### src/rtl/vga_timing_gen.sv
// VGA raster timing generator: pixel-rate divider, h/v counters with a graceful
// frame-boundary stop, and one-clock-lagged registered sync/DE/coordinate outputs.
module vga_timing_gen #(
  parameter int   CLK_DIV   = 4,
  parameter int   H_VISIBLE = 640,
  parameter int   H_FP      = 16,
  parameter int   H_SYNC    = 96,
  parameter int   H_BP      = 48,
  parameter int   V_VISIBLE = 480,
  parameter int   V_FP      = 10,
  parameter int   V_SYNC    = 2,
  parameter int   V_BP      = 33,
  parameter logic HS_POL    = 1'b0,
  parameter logic VS_POL    = 1'b0,
  parameter int   CW        = 10
) (
  input  logic          clk,
  input  logic          reset,
  input  logic          en,
  output logic          pix_tick,
  output logic          h_sync,
  output logic          v_sync,
  output logic          DE,
  output logic [CW-1:0] x_pixel,
  output logic [CW-1:0] y_pixel,
  output logic          line_start,
  output logic          frame_start,
  output logic          running
);

  localparam int H_TOTAL = H_VISIBLE + H_FP + H_SYNC + H_BP;
  localparam int V_TOTAL = V_VISIBLE + V_FP + V_SYNC + V_BP;
  localparam logic [CW-1:0] H_LAST   = CW'(H_TOTAL - 1);
  localparam logic [CW-1:0] V_LAST   = CW'(V_TOTAL - 1);
  localparam logic [CW-1:0] CNT_ONE  = CW'(1);
  localparam logic [3:0]    DIV_LAST = 4'(CLK_DIV - 1);

  typedef enum logic {IDLE = 1'b0, RUN = 1'b1} state_t;

  state_t        state_q, state_d;
  logic [3:0]    div_q, div_d;
  logic [CW-1:0] h_q, h_d, v_q, v_d;
  logic          tick_s, frame_end_s;

  logic          hs_q, hs_d, vs_q, vs_d, de_q, de_d, ls_q, ls_d, fs_q, fs_d;
  logic [CW-1:0] x_q, x_d, y_q, y_d;

  function automatic logic in_window(input logic [CW-1:0] cnt, input int lo, input int hi);
    return (int'(cnt) >= lo) && (int'(cnt) < hi);
  endfunction

  assign tick_s      = (state_q == RUN) && (div_q == DIV_LAST);
  assign frame_end_s = tick_s && (h_q == H_LAST) && (v_q == V_LAST);

  // State and raster counter registers.
  always_ff @(posedge clk or posedge reset) begin
    if (reset) begin
      state_q <= IDLE;
      div_q   <= 4'd0;
      h_q     <= '0;
      v_q     <= '0;
    end else begin
      state_q <= state_d;
      div_q   <= div_d;
      h_q     <= h_d;
      v_q     <= v_d;
    end
  end

  // Next-state and counter advance; a stop request only takes effect at the frame end.
  always_comb begin
    state_d = state_q;
    div_d   = 4'd0;
    h_d     = '0;
    v_d     = '0;
    case (state_q)
      IDLE: begin
        if (en) state_d = RUN;
        else    state_d = IDLE;
      end
      RUN: begin
        div_d = tick_s ? 4'd0 : div_q + 4'd1;
        if (tick_s) begin
          h_d = (h_q == H_LAST) ? '0 : h_q + CNT_ONE;
          if (h_q == H_LAST) v_d = (v_q == V_LAST) ? '0 : v_q + CNT_ONE;
          else               v_d = v_q;
        end else begin
          h_d = h_q;
          v_d = v_q;
        end
        if (frame_end_s && !en) state_d = IDLE;
        else                    state_d = RUN;
      end
      default: state_d = IDLE;
    endcase
  end

  // Output decode from the current counters; registered below, so outputs lag by one clk.
  always_comb begin
    hs_d = ~HS_POL;
    vs_d = ~VS_POL;
    de_d = 1'b0;
    x_d  = '0;
    y_d  = '0;
    ls_d = 1'b0;
    fs_d = 1'b0;
    if (state_q == RUN) begin
      hs_d = in_window(h_q, H_VISIBLE + H_FP, H_VISIBLE + H_FP + H_SYNC) ? HS_POL : ~HS_POL;
      vs_d = in_window(v_q, V_VISIBLE + V_FP, V_VISIBLE + V_FP + V_SYNC) ? VS_POL : ~VS_POL;
      de_d = in_window(h_q, 0, H_VISIBLE) && in_window(v_q, 0, V_VISIBLE);
      x_d  = h_q;
      y_d  = v_q;
      // div_q==0 marks the first clk of each pixel, so a pulse fires once per h=0.
      ls_d = (div_q == 4'd0) && (h_q == '0);
      fs_d = (div_q == 4'd0) && (h_q == '0) && (v_q == '0);
    end else begin
      hs_d = ~HS_POL;
      vs_d = ~VS_POL;
    end
  end

  // Registered output stage.
  always_ff @(posedge clk or posedge reset) begin
    if (reset) begin
      hs_q <= ~HS_POL;
      vs_q <= ~VS_POL;
      de_q <= 1'b0;
      x_q  <= '0;
      y_q  <= '0;
      ls_q <= 1'b0;
      fs_q <= 1'b0;
    end else begin
      hs_q <= hs_d;
      vs_q <= vs_d;
      de_q <= de_d;
      x_q  <= x_d;
      y_q  <= y_d;
      ls_q <= ls_d;
      fs_q <= fs_d;
    end
  end

  assign pix_tick    = tick_s;
  assign running     = (state_q == RUN);
  assign h_sync      = hs_q;
  assign v_sync      = vs_q;
  assign DE          = de_q;
  assign x_pixel     = x_q;
  assign y_pixel     = y_q;
  assign line_start  = ls_q;
  assign frame_start = fs_q;

endmodule
### config.mk
export PLATFORM = asap7
export DESIGN_NAME = vga_timing_gen
export DESIGN_NICKNAME = d
export VERILOG_FILES = /design/src/rtl/vga_timing_gen.sv
export SDC_FILE = /design/constraint.sdc
export NUM_CORES = 1
export LEC_CHECK = 0
export BUFFER_PORTS_ARGS = -buffer_cell BUFx2_ASAP7_75t_R
export CAP_MARGIN = 15
export CELL_PAD_IN_SITES_DETAIL_PLACEMENT = 2
export CELL_PAD_IN_SITES_GLOBAL_PLACEMENT = 2
export CORE_MARGIN = 1
export CORE_UTILIZATION = 43
export CORNER = TC
export CTS_CLUSTER_SIZE = 8
export DETAILED_ROUTE_END_ITERATION = 10
export PLACE_DENSITY_LB_ADDON = 0.1
export SYNTH_ARGS = -nofsm -noshare
export SYNTH_HDL_FRONTEND = slang
export SYNTH_SLANG_ARGS = --single-unit
### constraint.sdc
# times in ps, capacitances in fF
create_clock -name clk -period 760 [get_ports clk]
set_input_delay 38 -clock clk [delete_from_list [all_inputs] [get_ports clk]]
set_output_delay 38 -clock clk [all_outputs]
set_load 1 [all_outputs]
==> results.md, run 1 <==
- The number of setup buffers added after CTS is 0.
- Timing would allow up to 2770 MHz.
- The share of total power dissipated in the clock network is 25.5%.
- The peak fanout along the critical path is 11.
- The worst-case vdd ir drop is 1.41 mV.
- The floorplan row count is 32.
- The slew at the pin closest to its max-slew limit is 157 ps.
- The minimum clock period is 361 ps.
- The worst endpoint required time is 802 ps.
- The total area inside the core boundary comes to 76.5 sq um.
- Yosys attributes the largest share of cell area to DFFASRHQNx1_ASAP7_75t_R 56%, NOR2x1_ASAP7_75t_R 7.7%, INVx1_ASAP7_75t_R 4.6%.
- The number of hold buffers added after CTS was 1.
- In this run the worst setup path begins at h_q[0]$_DFFE_PP0P_.
- The detailed-routing iteration count for the pre-antenna-repair pass is 2.
- The floorplan step defined a die boundary enclosing 119 sq um.
- The clock root buffer is BUFx2_ASAP7_75t_R.
- From bottom edge to top edge, the die measures 10.9 um.
- The post-CTS clock slew at the launch and capture registers of the worst setup and hold paths is 45 ps.
- Setup repair after global routing left no endpoint under its margin.
- The arrival time at the worst endpoint is 403 ps.
- Routability-driven placement finished with a final weighted congestion of 0.526.
- The count of port buffers added during placement is 29.
- The CTS buffer count is 5.
- The setup-violating endpoint count in the final report is 0.
- Once detail routing completed, the nets flagged for antenna violations numbered 0.
- The peak per-stage delay on the critical path is 91 ps.
- The HPWL after detailed placement is 481 um.
- The internal power of the cells totals 109 uW.
- The flow ran to the end, and the final reports show no timing, DRC or antenna violations.
- The cell type with the highest aggregate area in the netlist is DFFASRHQNx1_ASAP7_75t_R.
- Summed over all layers, the routed wires come to 658 um.
- The relative area change from synthesis to final layout is 17.9%.
- The worst setup path is launched from a flip-flop.
- The reg-to-reg setup timing slack is 399 ps.
- The most used flip-flop cell after synthesis is DFFASRHQNx1_ASAP7_75t_R.
- For this design, the sink count on the clock tree is 50.
- The maximum clock insertion buffer count is 2.
- The startpoint identified for the worst register-to-register timing path is h_q[0]$_DFFE_PP0P_.
- DFFASRHQNx1_ASAP7_75t_R is the most common cell in the netlist.
- The final max-slew violation count is 0.
- The number of maximum-capacitance violations is 0.
- The worst hold slack after final layout is 16.8 ps.
- The via count of the first global-routing pass is 2,154.
- The maximum number of pins on one net before global-route repair is 51.
- The first global-routing pass estimated 1.09 mm of wire.
- The end of the critical path is v_q[6]$_DFFE_PP0P_.
- The path class of the lowest-slack min-delay path is in -> reg.
- The static leakage is 27.2 nW.
- Of the total power, combinational logic draws 24.1%.
- The synthesized design contains 50 register bits.
- In this run the power spent charging and discharging nets is 56.6 uW.
- The largest individual stage delay along the critical path comes from the cell DFFASRHQNx1_ASAP7_75t_R.
- Counting instances in the post-synthesis netlist gives the leading cell types as 50 x DFFASRHQNx1_ASAP7_75t_R, 36 x INVx1_ASAP7_75t_R, 30 x NOR2x1_ASAP7_75t_R, 13 x AND2x2_ASAP7_75t_R.
- The power density of the placed cells is 4120 mW/mm^2.
- The terminus of the critical flop-to-flop path is v_q[6]$_DFFE_PP0P_.
- In this run, post-CTS repair resized a total of 0 instances.
- The number of vias per cell after detailed routing is 6.06.
- The I/O pin count is 30.
- Sequential cells were found to cover 55.6% of the synthesized design area.
- The post-route setup TNS is 0 ps.
- The area share of the largest cell type after synthesis is 55.6%.
- 0 antenna diodes ended up in the layout.
- In the synthesized netlist the async set-or-reset flop fraction comes to 100%.
- The switching power share of the total is 34.1%.
- For this configuration, the core starts out at a cell density of 44.6%.
- For this run, the number of Yosys warnings is 1.
- After layout, the worst path uses 47.5% of the clock period.
- The most numerous cell type found on the critical path is OR4x1_ASAP7_75t_R.
- The endpoint class of the critical path is a flip-flop.
- The share of total power dissipated in sequential elements is 50.4%.
- The mean routed wirelength per cell is 1.82 um.
- The die is 10.9 um wide.
- The number of cells traversed by the worst register-to-register path is 5.
- The netlist uses 27 different library cells.
- The classification of the worst setup path is reg -> reg.
- The clock tree from TritonCTS is built.
- The instance count of the mapped netlist is 223.
- After the first detailed-routing iteration, the DRC count stood at 83.
- The cell area after synthesis is 34.1 sq um.
- The DRC violation count after routing is 0.
- A synthesized cell averages 0.153 sq um.
- The clock latency on the worst-skew pair is 58 ps.
- The final worst clock skew is 5.95 ps.
- Walking the worst path, the cells encountered are OR4x1 -> OR5x1 -> OR4x1 -> XOR2x2 -> AND2x2.
- The share of post-route cells with drive strength above 1 is 24.2%.
- The routed layout has 2,195 vias.
- The number of failing hold endpoints at the final stage is 0.
- The maximum level of the CTS H-tree is 2.
- The relative slew slack is 50.9%.
- Global routing used 7.16% of the available tracks across all layers.
- For this run, the post-layout net count is 300.
- After global routing the overflow that remains totals 0.
## kinds of logic after synthesis
group	share of synthesized area, %
AOI/OAI and AO/OA	6.15
xor gates and xnor gates	5.21
DFF	55.6
buffers and inverters	7.86
other	0.128
and+or+nand+nor	25.1
## how the worst min path moves through the flow
stage                       startpoint  slack, ps                    to  cells past startpoint
floorplan                           en         53     running$_DFF_PP0_                      1
global route                        en         13     running$_DFF_PP0_                      3
CTS                                 en         14     running$_DFF_PP0_                      3
finish                              en         17     running$_DFF_PP0_                      3
detailed placement  h_q[3]$_DFFE_PP0P_         68  x_pixel[3]$_DFF_PP0_                      1
global placement    h_q[3]$_DFFE_PP0P_         67  x_pixel[3]$_DFF_PP0_                      1
## cells in the final DEF (no fill, tap or decap), types with 3 or more instances in the layout
cell	count
XOR2x2_ASAP7_75t_R	4
XNOR2x2_ASAP7_75t_R	6
OAI21x1_ASAP7_75t_R	5
OR4x1_ASAP7_75t_R	12
AND3x1_ASAP7_75t_R	11
NOR2x1_ASAP7_75t_R	30
NAND2x1_ASAP7_75t_R	4
AND2x2_ASAP7_75t_R	13
BUFx2_ASAP7_75t_R	35
AO21x1_ASAP7_75t_R	3
OA21x2_ASAP7_75t_R	6
OR5x1_ASAP7_75t_R	4
AND4x1_ASAP7_75t_R	5
TIEHIx1_ASAP7_75t_R	50
OR3x1_ASAP7_75t_R	9
DFFASRHQNx1_ASAP7_75t_R	50
INVx1_ASAP7_75t_R	35
## critical path: cells and delay by family (launching register included)
family           cells  cell delay (ps)
XOR/XNOR             1               39
flip-flops           1               91
AND/OR/NAND/NOR      4              213
## per-stage QoR
stage,power [mW],utilization [%],cells,area (sq um),worst slack [ps]
3_3_place_gp,0.125,51.4,353,39.3,416
3_5_place_dp,0.126,51.4,353,39.3,408
4_1_cts,0.167,52.6,362,40.2,400
2_1_floorplan,0.118,-,272,36.3,447
5_1_grt,0.172,52.6,362,40.2,389
6_report,0.166,52.6,362,40.2,399
## power by group through the flow
stage          clock (mW)  combinational, mW  sequential (mW)
2_1_floorplan           0             0.0380           0.0801
3_3_place_gp            0             0.0396           0.0854
3_5_place_dp            0             0.0401           0.0861
4_1_cts            0.0432             0.0404           0.0837
5_1_grt            0.0448             0.0424           0.0847
6_report           0.0423             0.0400           0.0836
## final cells by class
| type | instances | area, sq um |
|---|---|---|
| clock buffers | 7 | 0.744 |
| clock inverters | 1 | 0.0875 |
| fillers | 518 | 36.3 |
| inverters | 36 | 1.59 |
| multi-input cells | 122 | 12.4 |
| flip-flops and latches | 50 | 19.0 |
| well taps | 64 | 1.87 |
| tie cells | 50 | 2.19 |
| repair buffers | 32 | 2.36 |
## state kept, by name, summed over array words and instances, names as in the netlist
register,count
v_q,10
DE,1
x_pixel,10
y_pixel,10
frame_start,1
line_start,1
running,1
div_q,4
h_sync,1
v_sync,1
h_q,10
## routing by layer
| layer | global-route usage, % | vias up | wire length, um |
|---|---|---|---|
| M2 | 16.0 | 1259 | 250 |
| M4 | 1.87 | 23 | 43 |
| M7 | 0 | - | 0 |
| M5 | 1.91 | 0 | 18 |
| M1 | - | 810 | - |
| M3 | 15.0 | 103 | 346 |
| M6 | 0 | 0 | 0 |
Power figures use the tool's default switching activity.
==> run 2, diff against run 1 <==
--- a/config.mk
+++ b/config.mk
@@ -5,12 +5,13 @@
 export SDC_FILE = /design/constraint.sdc
 export NUM_CORES = 1
 export LEC_CHECK = 0
+export ABC_AREA = 1
 export BUFFER_PORTS_ARGS = -buffer_cell BUFx2_ASAP7_75t_R
 export CAP_MARGIN = 15
 export CELL_PAD_IN_SITES_DETAIL_PLACEMENT = 2
 export CELL_PAD_IN_SITES_GLOBAL_PLACEMENT = 2
 export CORE_MARGIN = 1
-export CORE_UTILIZATION = 43
+export CORE_UTILIZATION = 40
 export CORNER = TC
 export CTS_CLUSTER_SIZE = 8
 export DETAILED_ROUTE_END_ITERATION = 10
==> constraint.sdc (replaced) <==
# times in ps, capacitances in fF
create_clock -name clk -period 370 [get_ports clk]
set_input_delay 18.5 -clock clk [delete_from_list [all_inputs] [get_ports clk]]
set_output_delay 18.5 -clock clk [all_outputs]
set_load 1 [all_outputs]
==> results.md, run 2 <==
- The number of maximum-capacitance violations is 0 (unchanged).
- Result of the run: finished, final reports clean (unchanged).
- The number of DRC violations after detailed-routing iteration 0 is 30 (was 83).
- The reg-to-reg setup timing slack was 60 ps (was 399 ps).
- The slew at the pin closest to its max-slew limit is 134 ps (was 157 ps).
- The number of warnings printed during yosys synthesis is 1 (unchanged).
- The mean routed wirelength per cell is 1.70 um (was 1.82 um).
- Top cells by area in the synthesized netlist: DFFASRHQNx1_ASAP7_75t_R 47%, NOR2x1_ASAP7_75t_R 8.9%, NAND2x1_ASAP7_75t_R 6.1% (was DFFASRHQNx1_ASAP7_75t_R 56%, NOR2x1_ASAP7_75t_R 7.7%, INVx1_ASAP7_75t_R 4.6%).
- The element type at the critical path start is a flip-flop (unchanged).
- The slowest stage cell on the critical path is DFFASRHQNx1_ASAP7_75t_R (unchanged).
- The global-route wire length before repair is 1.21 mm (was 1.09 mm).
- The detailed-route via count was 2,436 (was 2,195).
- Commonest cells after routing, fill and taps aside: 50 x DFFASRHQNx1_ASAP7_75t_R, 50 x TIEHIx1_ASAP7_75t_R, 47 x INVx1_ASAP7_75t_R (was 50 x DFFASRHQNx1_ASAP7_75t_R, 50 x TIEHIx1_ASAP7_75t_R, 35 x INVx1_ASAP7_75t_R, 35 x BUFx2_ASAP7_75t_R, 30 x NOR2x1_ASAP7_75t_R).
- The CTS buffer count is 5 (unchanged).
- The detailed-routing iteration count for the pre-antenna-repair pass is 3 (was 2).
- The number of failing hold endpoints at the final stage was 0 (unchanged).
- The maximum clock insertion buffer count was 2 (unchanged).
- The count of unique library cells instantiated by Yosys came to 33 (was 27).
- The maximum number of pins on one net before global-route repair is 29 (was 51).
- The share of async-settable or async-resettable flops after synthesis is 100% (unchanged).
- The die span in y is 12.0 um (was 10.9 um).
- The worst hold path startpoint is en (unchanged).
- The terminus of the critical flop-to-flop path was h_q[8]$_DFFE_PP0P_ (was v_q[6]$_DFFE_PP0P_).
- The aggregate global routing overflow came to 0 (unchanged).
- The end of the critical path is h_q[8]$_DFFE_PP0P_ (was v_q[6]$_DFFE_PP0P_).
- The reg-to-reg startpoint was div_q[1]$_DFF_PP0_ (was h_q[0]$_DFFE_PP0P_).
- The total power draw is 186 uW (was 166 uW).
- The most repeated library cell on the critical path is NAND2x2_ASAP7_75t_R (was OR4x1_ASAP7_75t_R).
- The startpoint of the worst setup timing path is div_q[1]$_DFF_PP0_ (was h_q[0]$_DFFE_PP0P_).
- Worst path cell trace: NOR2x2 -> NAND2x2 -> NAND2x2 -> NAND2x2 -> AND3x1 (was OR4x1 -> OR5x1 -> OR4x1 -> XOR2x2 -> AND2x2).
- The die area is 144 sq um (was 119 sq um).
- The final weighted congestion in routability-driven placement is 0.545 (was 0.526).
- The final antenna diode count is 0 (unchanged).
- The peak fanout along the critical path is 16 (was 11).
- The post-route setup TNS was 0 ps (unchanged).
- The remaining antenna violation count after routing is 0 (unchanged).
- The final-stage net count is 360 (was 300).
- The proportion of synthesized chip area in sequential cells was 47.2% (was 55.6%).
- The number of cells traversed by the worst register-to-register path is 5 (unchanged).
- The instance count of the mapped netlist is 280 (was 223).
- Commonest cells in the synthesized netlist: 50 x DFFASRHQNx1_ASAP7_75t_R, 48 x INVx1_ASAP7_75t_R, 41 x NOR2x1_ASAP7_75t_R, 28 x NAND2x1_ASAP7_75t_R, 15 x OAI21x1_ASAP7_75t_R (was 50 x DFFASRHQNx1_ASAP7_75t_R, 36 x INVx1_ASAP7_75t_R, 30 x NOR2x1_ASAP7_75t_R, 13 x AND2x2_ASAP7_75t_R).
- The final worst clock skew is 7.85 ps (was 5.95 ps).
- The aggregate routed wire length is 729 um (was 658 um).
- The relative area change from synthesis to final layout is 15.4% (was 17.9%).
- The count of port buffers added during placement is 29 (unchanged).
- The final max-slew violation count is 0 (unchanged).
- The post-CTS clock slew at the launch and capture registers of the worst setup and hold paths came to 51 ps (was 45 ps).
- The area of the core region was 96.6 sq um (was 76.5 sq um).
- The peak per-stage delay on the critical path was 85 ps (was 91 ps).
- The timing-limited maximum frequency came to 3230 MHz (was 2770 MHz).
- The worst endpoint required time came to 412 ps (was 802 ps).
- The DRC violation count after routing is 0 (unchanged).
- The flip-flop and latch count after synthesis is 50 (unchanged).
- The share of the clock period used by the worst path is 83.8% (was 47.5%).
- The worst-case vdd ir drop is 1.52 mV (was 1.41 mV).
- The post-CTS resize count came to 0 (unchanged).
- The clock tree from TritonCTS is built (unchanged).
- The maximum level of the CTS H-tree is 2 (unchanged).
- The relative slew slack is 58.1% (was 50.9%).
- The endpoint class of the critical path is a flip-flop (unchanged).
- The mean instance size in the synthesized netlist came to 0.143 sq um (was 0.153 sq um).
- The clock latency on the worst-skew pair is 60 ps (was 58 ps).
- The floorplan die width is 12.0 um (was 10.9 um).
- The clock root buffer is BUFx2_ASAP7_75t_R (unchanged).
- The number of vias per cell after detailed routing is 5.67 (was 6.06).
- The most common cell in the netlist was DFFASRHQNx1_ASAP7_75t_R (unchanged).
- The minimum clock period was 310 ps (was 361 ps).
- Setup repair after global routing missed its margin: false (unchanged).
- The overall track demand over capacity in global routing is 6.42% (was 7.16%).
- The classification of the worst setup path is reg -> reg (unchanged).
- The CTS sink count was 50 (unchanged).
- The setup slack of the critical path after layout is 60.1 ps (was 399 ps).
- The floorplan row count is 36 (was 32).
- The I/O pin count is 30 (unchanged).
- The starting utilization of the core area is 41.5% (was 44.6%).
- The post-placement setup slack is 60.7 ps (was 408 ps).
- The cell type with the highest aggregate area in the netlist was DFFASRHQNx1_ASAP7_75t_R (unchanged).
- The total of fill cells in the finished design came to 652 (was 518).
- The dominant register cell in the synthesized netlist is DFFASRHQNx1_ASAP7_75t_R (unchanged).
- The arrival time at the worst endpoint came to 352 ps (was 403 ps).
- The area share of the largest cell type after synthesis is 47.2% (was 55.6%).
- The static leakage is 34.8 nW (was 27.2 nW).
- The power density of the placed cells is 4020 mW/mm^2 (was 4120 mW/mm^2).
- The cell area after synthesis is 40.1 sq um (was 34.1 sq um).
- The HPWL after detailed placement is 550 um (was 481 um).
- The path class of the lowest-slack min-delay path is in -> reg (unchanged).
- The setup-violating endpoint count in the final report is 0 (unchanged).
- The share of post-route cells with drive strength above 1 is 23.2% (was 24.2%).
- The via count of the first global-routing pass is 2,442 (was 2,154).
run 2: changes by cell type after synthesis, sizes merged, moves of 5 or more:
| cell | previous run | this run |
|---|---|---|
| OR4 | 12 | 2 |
| NOR2 | 30 | 45 |
| INV | 36 | 52 |
| NAND2 | 4 | 35 |
| OR3 | 9 | 3 |
| NAND3 | 0 | 10 |
| XNOR2 | 7 | 1 |
| AOI21 | 1 | 6 |
| OAI21 | 5 | 15 |
run 2: metrics by stage:
step,utilization [%],hold WS (ps),cells,area (sq um)
2_1_floorplan,-,23.5,329,42.3
3_3_place_gp,46.9,43.7,418,45.3
3_5_place_dp,46.9,42.9,418,45.3
4_1_cts,48.0,3.28,430,46.3
5_1_grt,48.0,1.75,430,46.3
6_report,48.0,3.96,430,46.3
run 2: cell families after synthesis:
logic type / Yosys count / share of synthesized area, %
other: 1 / 0.109
DFF: 50 / 47.2
xor gates and xnor gates: 4 / 1.60
AOI/OAI and AO/OA: 36 / 9.99
and+or+nand+nor: 123 / 31.6
buffers and inverters: 66 / 9.41
run 2: layout make-up:
cell class	count	area, sq um	share of cell area [%]
Clock buffer	6	0.569	1.23
Clock inverter	2	0.190	0.409
Inverter	52	2.39	5.16
Multi-Input combinational cell	163	17.4	37.5
Sequential cell	50	19.0	40.9
Tap cell	72	2.10	4.53
Tie cell	50	2.19	4.72
Timing Repair Buffer	35	2.58	5.57
run 2: power by group:
group	leakage [nW]	internal, mW	switching (mW)	total [mW]
combinational	26.3	0.00107	0.00729	0.00839
sequential	7.63	0.0939	0	0.0939
clock	0.878	0.0284	0.0554	0.0839
total	34.8	0.123	0.0627	0.186
run 2: timing repair:
item	CTS	global route
hold endpoints to repair	26	0
hold buffers	4	0
setup buffers	0	0
run 2: critical path, delay by kind of cell, from the launching register on:
kind / cells / cell delay [ps]
AND/OR/NAND/NOR: 5 / 203
flip-flops: 1 / 85
run 2: per-layer routing:
layer | GRT usage, % | wire, um
M2 | 15.2 | 322
M3 | 13.0 | 366
M4 | 1.44 | 23
M5 | 1.60 | 17
M6 | 0 | 0
M7 | 0 | 0
run 2: worst min path at each step:
stage	end	slack, ps	depth (start not counted)
final	running$_DFF_PP0_	4	5
after global routing	running$_DFF_PP0_	2	5
after floorplan	running$_DFF_PP0_	23	2
after CTS	running$_DFF_PP0_	3	5
after detailed placement	running$_DFF_PP0_	43	3
after global placement	running$_DFF_PP0_	44	3
==> run 3, diff against run 2 <==
--- a/config.mk
+++ b/config.mk
@@ -11,7 +11,7 @@
 export CELL_PAD_IN_SITES_DETAIL_PLACEMENT = 2
 export CELL_PAD_IN_SITES_GLOBAL_PLACEMENT = 2
 export CORE_MARGIN = 1
-export CORE_UTILIZATION = 40
+export CORE_UTILIZATION = 36
 export CORNER = TC
 export CTS_CLUSTER_SIZE = 8
 export DETAILED_ROUTE_END_ITERATION = 10
==> constraint.sdc (replaced) <==
# times in ps, capacitances in fF
create_clock -name clk -period 275 [get_ports clk]
set_input_delay 13.75 -clock clk [delete_from_list [all_inputs] [get_ports clk]]
set_output_delay 13.75 -clock clk [all_outputs]
set_load 1 [all_outputs]
==> results.md, run 3 (synthesis results as in run 2) <==
- The detailed-routing iteration count for the pre-antenna-repair pass was 3 (unchanged).
- The final worst clock skew is 7.62 ps (was 7.85 ps).
- The worst endpoint required time was 261 ps (was 412 ps).
- The final-stage net count came to 387 (was 360).
- The area of the core region is 108 sq um (was 96.6 sq um).
- The startpoint of the worst setup timing path is div_q[3]$_DFF_PP0_ (was div_q[1]$_DFF_PP0_).
- The post-CTS clock slew at the launch and capture registers of the worst setup and hold paths is 51 ps (about the same).
- The M4 demand-to-capacity share in global routing is 1.43% (was 1.44%).
- The maximum clock insertion buffer count was 2 (unchanged).
- The cell area after layout is 48.9 sq um (was 46.3 sq um).
- The detailed-route via count is 2,583 (was 2,436).
- The number of maximum-capacitance violations is 0 (unchanged).
- The path class of the lowest-slack min-delay path was in -> reg (unchanged).
- The setup slack of the critical path after layout was 13.2 ps (was 60.1 ps).
- The share of the clock period used by the worst path is 95.2%.
- The worst hold path startpoint is en (unchanged).
- The mean routed wirelength per cell came to 1.75 um (was 1.70 um).
- The arrival time at the worst endpoint was 248 ps (was 352 ps).
- The clock root buffer is BUFx2_ASAP7_75t_R (unchanged).
- The CTS buffer count came to 5 (unchanged).
- The die span in y is 12.6 um (was 12.0 um).
- The routed length on M3 is 411 um (was 366 um).
- The I/O pin count is 30 (unchanged).
- The cell area after placement is 47.0 sq um (was 45.3 sq um).
- The classification of the worst setup path is reg -> out (was reg -> reg).
- The setup-violating endpoint count in the final report was 0 (unchanged).
- The maximum level of the CTS H-tree was 2 (unchanged).
- The final antenna diode count is 0 (unchanged).
- The remaining antenna violation count after routing is 0 (unchanged).
- The aggregate global routing overflow is 0 (unchanged).
- The reg-to-reg startpoint is div_q[3]$_DFF_PP0_ (was div_q[1]$_DFF_PP0_).
- The static leakage is 40.3 nW (was 34.8 nW).
- The element type at the critical path start is a flip-flop (unchanged).
- Result of the run: finished, final reports clean (unchanged).
- The slew at the pin closest to its max-slew limit is 81.8 ps (was 134 ps).
- The final max-slew violation count was 0 (unchanged).
- The number of vias per cell after detailed routing is 5.60 (was 5.67).
- Commonest cells after routing, fill and taps aside: 50 x DFFASRHQNx1_ASAP7_75t_R, 50 x TIEHIx1_ASAP7_75t_R, 47 x INVx1_ASAP7_75t_R (unchanged).
- The share of post-route cells with drive strength above 1 is 28.8% (was 23.2%).
- The peak fanout along the critical path is 5 (was 16).
- The overall track demand over capacity in global routing is 6.48% (was 6.42%).
- The maximum number of pins on one net before global-route repair was 28 (was 29).
- The power density of the placed cells is 4850 mW/mm^2 (was 4020 mW/mm^2).
- The CTS sink count is 50 (unchanged).
- The relative area change from synthesis to final layout is 21.8% (was 15.4%).
- The worst-case vdd ir drop came to 2.15 mV (was 1.52 mV).
- The M3 global-route usage was 13.3% (was 13.0%).
- The die area came to 158 sq um (was 144 sq um).
- The clock tree from TritonCTS is built (unchanged).
- The number of DRC violations after detailed-routing iteration 0 is 34 (was 30).
- Based on the critical path, the design can be clocked at up to 3820 MHz.
- The count of port buffers added during placement is 29 (unchanged).
- The clock latency on the worst-skew pair is 61 ps (was 60 ps).
- The endpoint class of the critical path is a primary output (was flip-flop).
- The global-route wire length before repair is 1.31 mm (was 1.21 mm).
- The aggregate routed wire length is 807 um (was 729 um).
- The floorplan die width is 12.6 um (was 12.0 um).
- The M2 usage is 15.0% (was 15.2%).
- The HPWL after detailed placement is 619 um (was 550 um).
- The DRC violation count after routing is 0 (unchanged).
- The post-placement setup slack was 20.3 ps (was 60.7 ps).
- The starting utilization of the core area was 37.1% (was 41.5%).
- The floorplan row count came to 38 (was 36).
- The routed length on M2 is 347 um (was 322 um).
- The via count of the first global-routing pass came to 2,608 (was 2,442).
- The amount of wire on M4 after detailed routing is 30 um (was 23 um).
- The relative slew slack is 74.4% (was 58.1%).
- The highest-utilization routing layer at the global route stage was M2 (unchanged).
- The final weighted congestion in routability-driven placement is 0.527 (was 0.545).
- The number of failing hold endpoints at the final stage came to 0 (unchanged).
- The minimum clock period is 262 ps.
-- run 3: changes by cell type in the layout (fill, tap and decap cells not counted) --
| cell | delta |
|---|---|
| NOR2x2_ASAP7_75t_R | +1 |
| AND2x4_ASAP7_75t_R | +1 |
| AND2x2_ASAP7_75t_R | -1 |
| BUFx6f_ASAP7_75t_R | +3 |
| BUFx3_ASAP7_75t_R | +20 |
| INVx4_ASAP7_75t_R | +2 |
| INVx6_ASAP7_75t_R | -1 |
| NOR2x1_ASAP7_75t_R | -1 |
| BUFx10_ASAP7_75t_R | -1 |
| BUFx2_ASAP7_75t_R | +4 |
-- run 3: power breakdown --
group | total [mW] | switching [mW] | leakage, nW | internal (mW)
Combinational | 0.0128 | 0.0103 | 32.1 | 0.00242
Sequential | 0.126 | 0 | 7.63 | 0.126
Clock | 0.0978 | 0.0739 | 0.622 | 0.0240
Total | 0.237 | 0.0842 | 40.3 | 0.153
-- run 3: critical path, stage by stage (launching register included) --
cell	delay (ps)
DFFASRHQNx1_ASAP7_75t_R	78
AND2x4_ASAP7_75t_R	29
NAND2x2_ASAP7_75t_R	18
BUFx6f_ASAP7_75t_R	23
NOR2x2_ASAP7_75t_R	13
BUFx2_ASAP7_75t_R	26
-- run 3: worst paths after layout --
kind	endpoint	slack, ps	cells past startpoint
setup / recovery	pix_tick	13	5
hold / removal	running$_DFF_PP0_	17	6
setup reg to reg	h_q[7]$_DFFE_PP0P_	16	7
hold reg to reg	y_pixel[9]$_DFF_PP0_	61	1
max in group asynchronous	div_q[1]$_DFF_PP0_	187	7
min in group asynchronous	h_sync$_DFF_PP1_	19	6
-- run 3: routing by layer --
layer / share of wire (%) / up-vias
M1: - / 1009
M2: 43 / 1493
M3: 51 / 62
M4: 3.7 / 19
M5: 2.1 / 0
M6: 0 / 0
M7: 0 / -
-- run 3: stage by stage --
step	setup TNS [ps]	cells	total power [mW]	hold slack [ps]	util, %
after floorplan	0	329	0.140	18.7	-
after global placement	0	440	0.142	35.0	43.5
after detailed placement	0	440	0.142	36.3	43.5
after CTS	0	458	0.241	14.2	45.0
after global routing	-0.347	461	0.247	13.5	45.2
final	0	461	0.237	17.0	45.2
-- run 3: repair_timing --
action                                 in CTS  in global routing
resized for setup                           7                  1
endpoints found under the hold margin      16                  0
pin swaps                                   1                  1
setup buffers                               2                  3
hold buffers                                8                  0
setup endpoints to repair                   1                  2
-- run 3: area by class of cell --
cell class              instances  area [sq um]
tie cells                      50          2.19
repair buffers                 62          5.06
fillers                       731          59.2
multi-input cells             163          17.5
well taps                      76          2.22
clock inverters                 3         0.248
clock buffers                   5         0.365
inverters                      52          2.39
flip-flops and latches         50          19.0
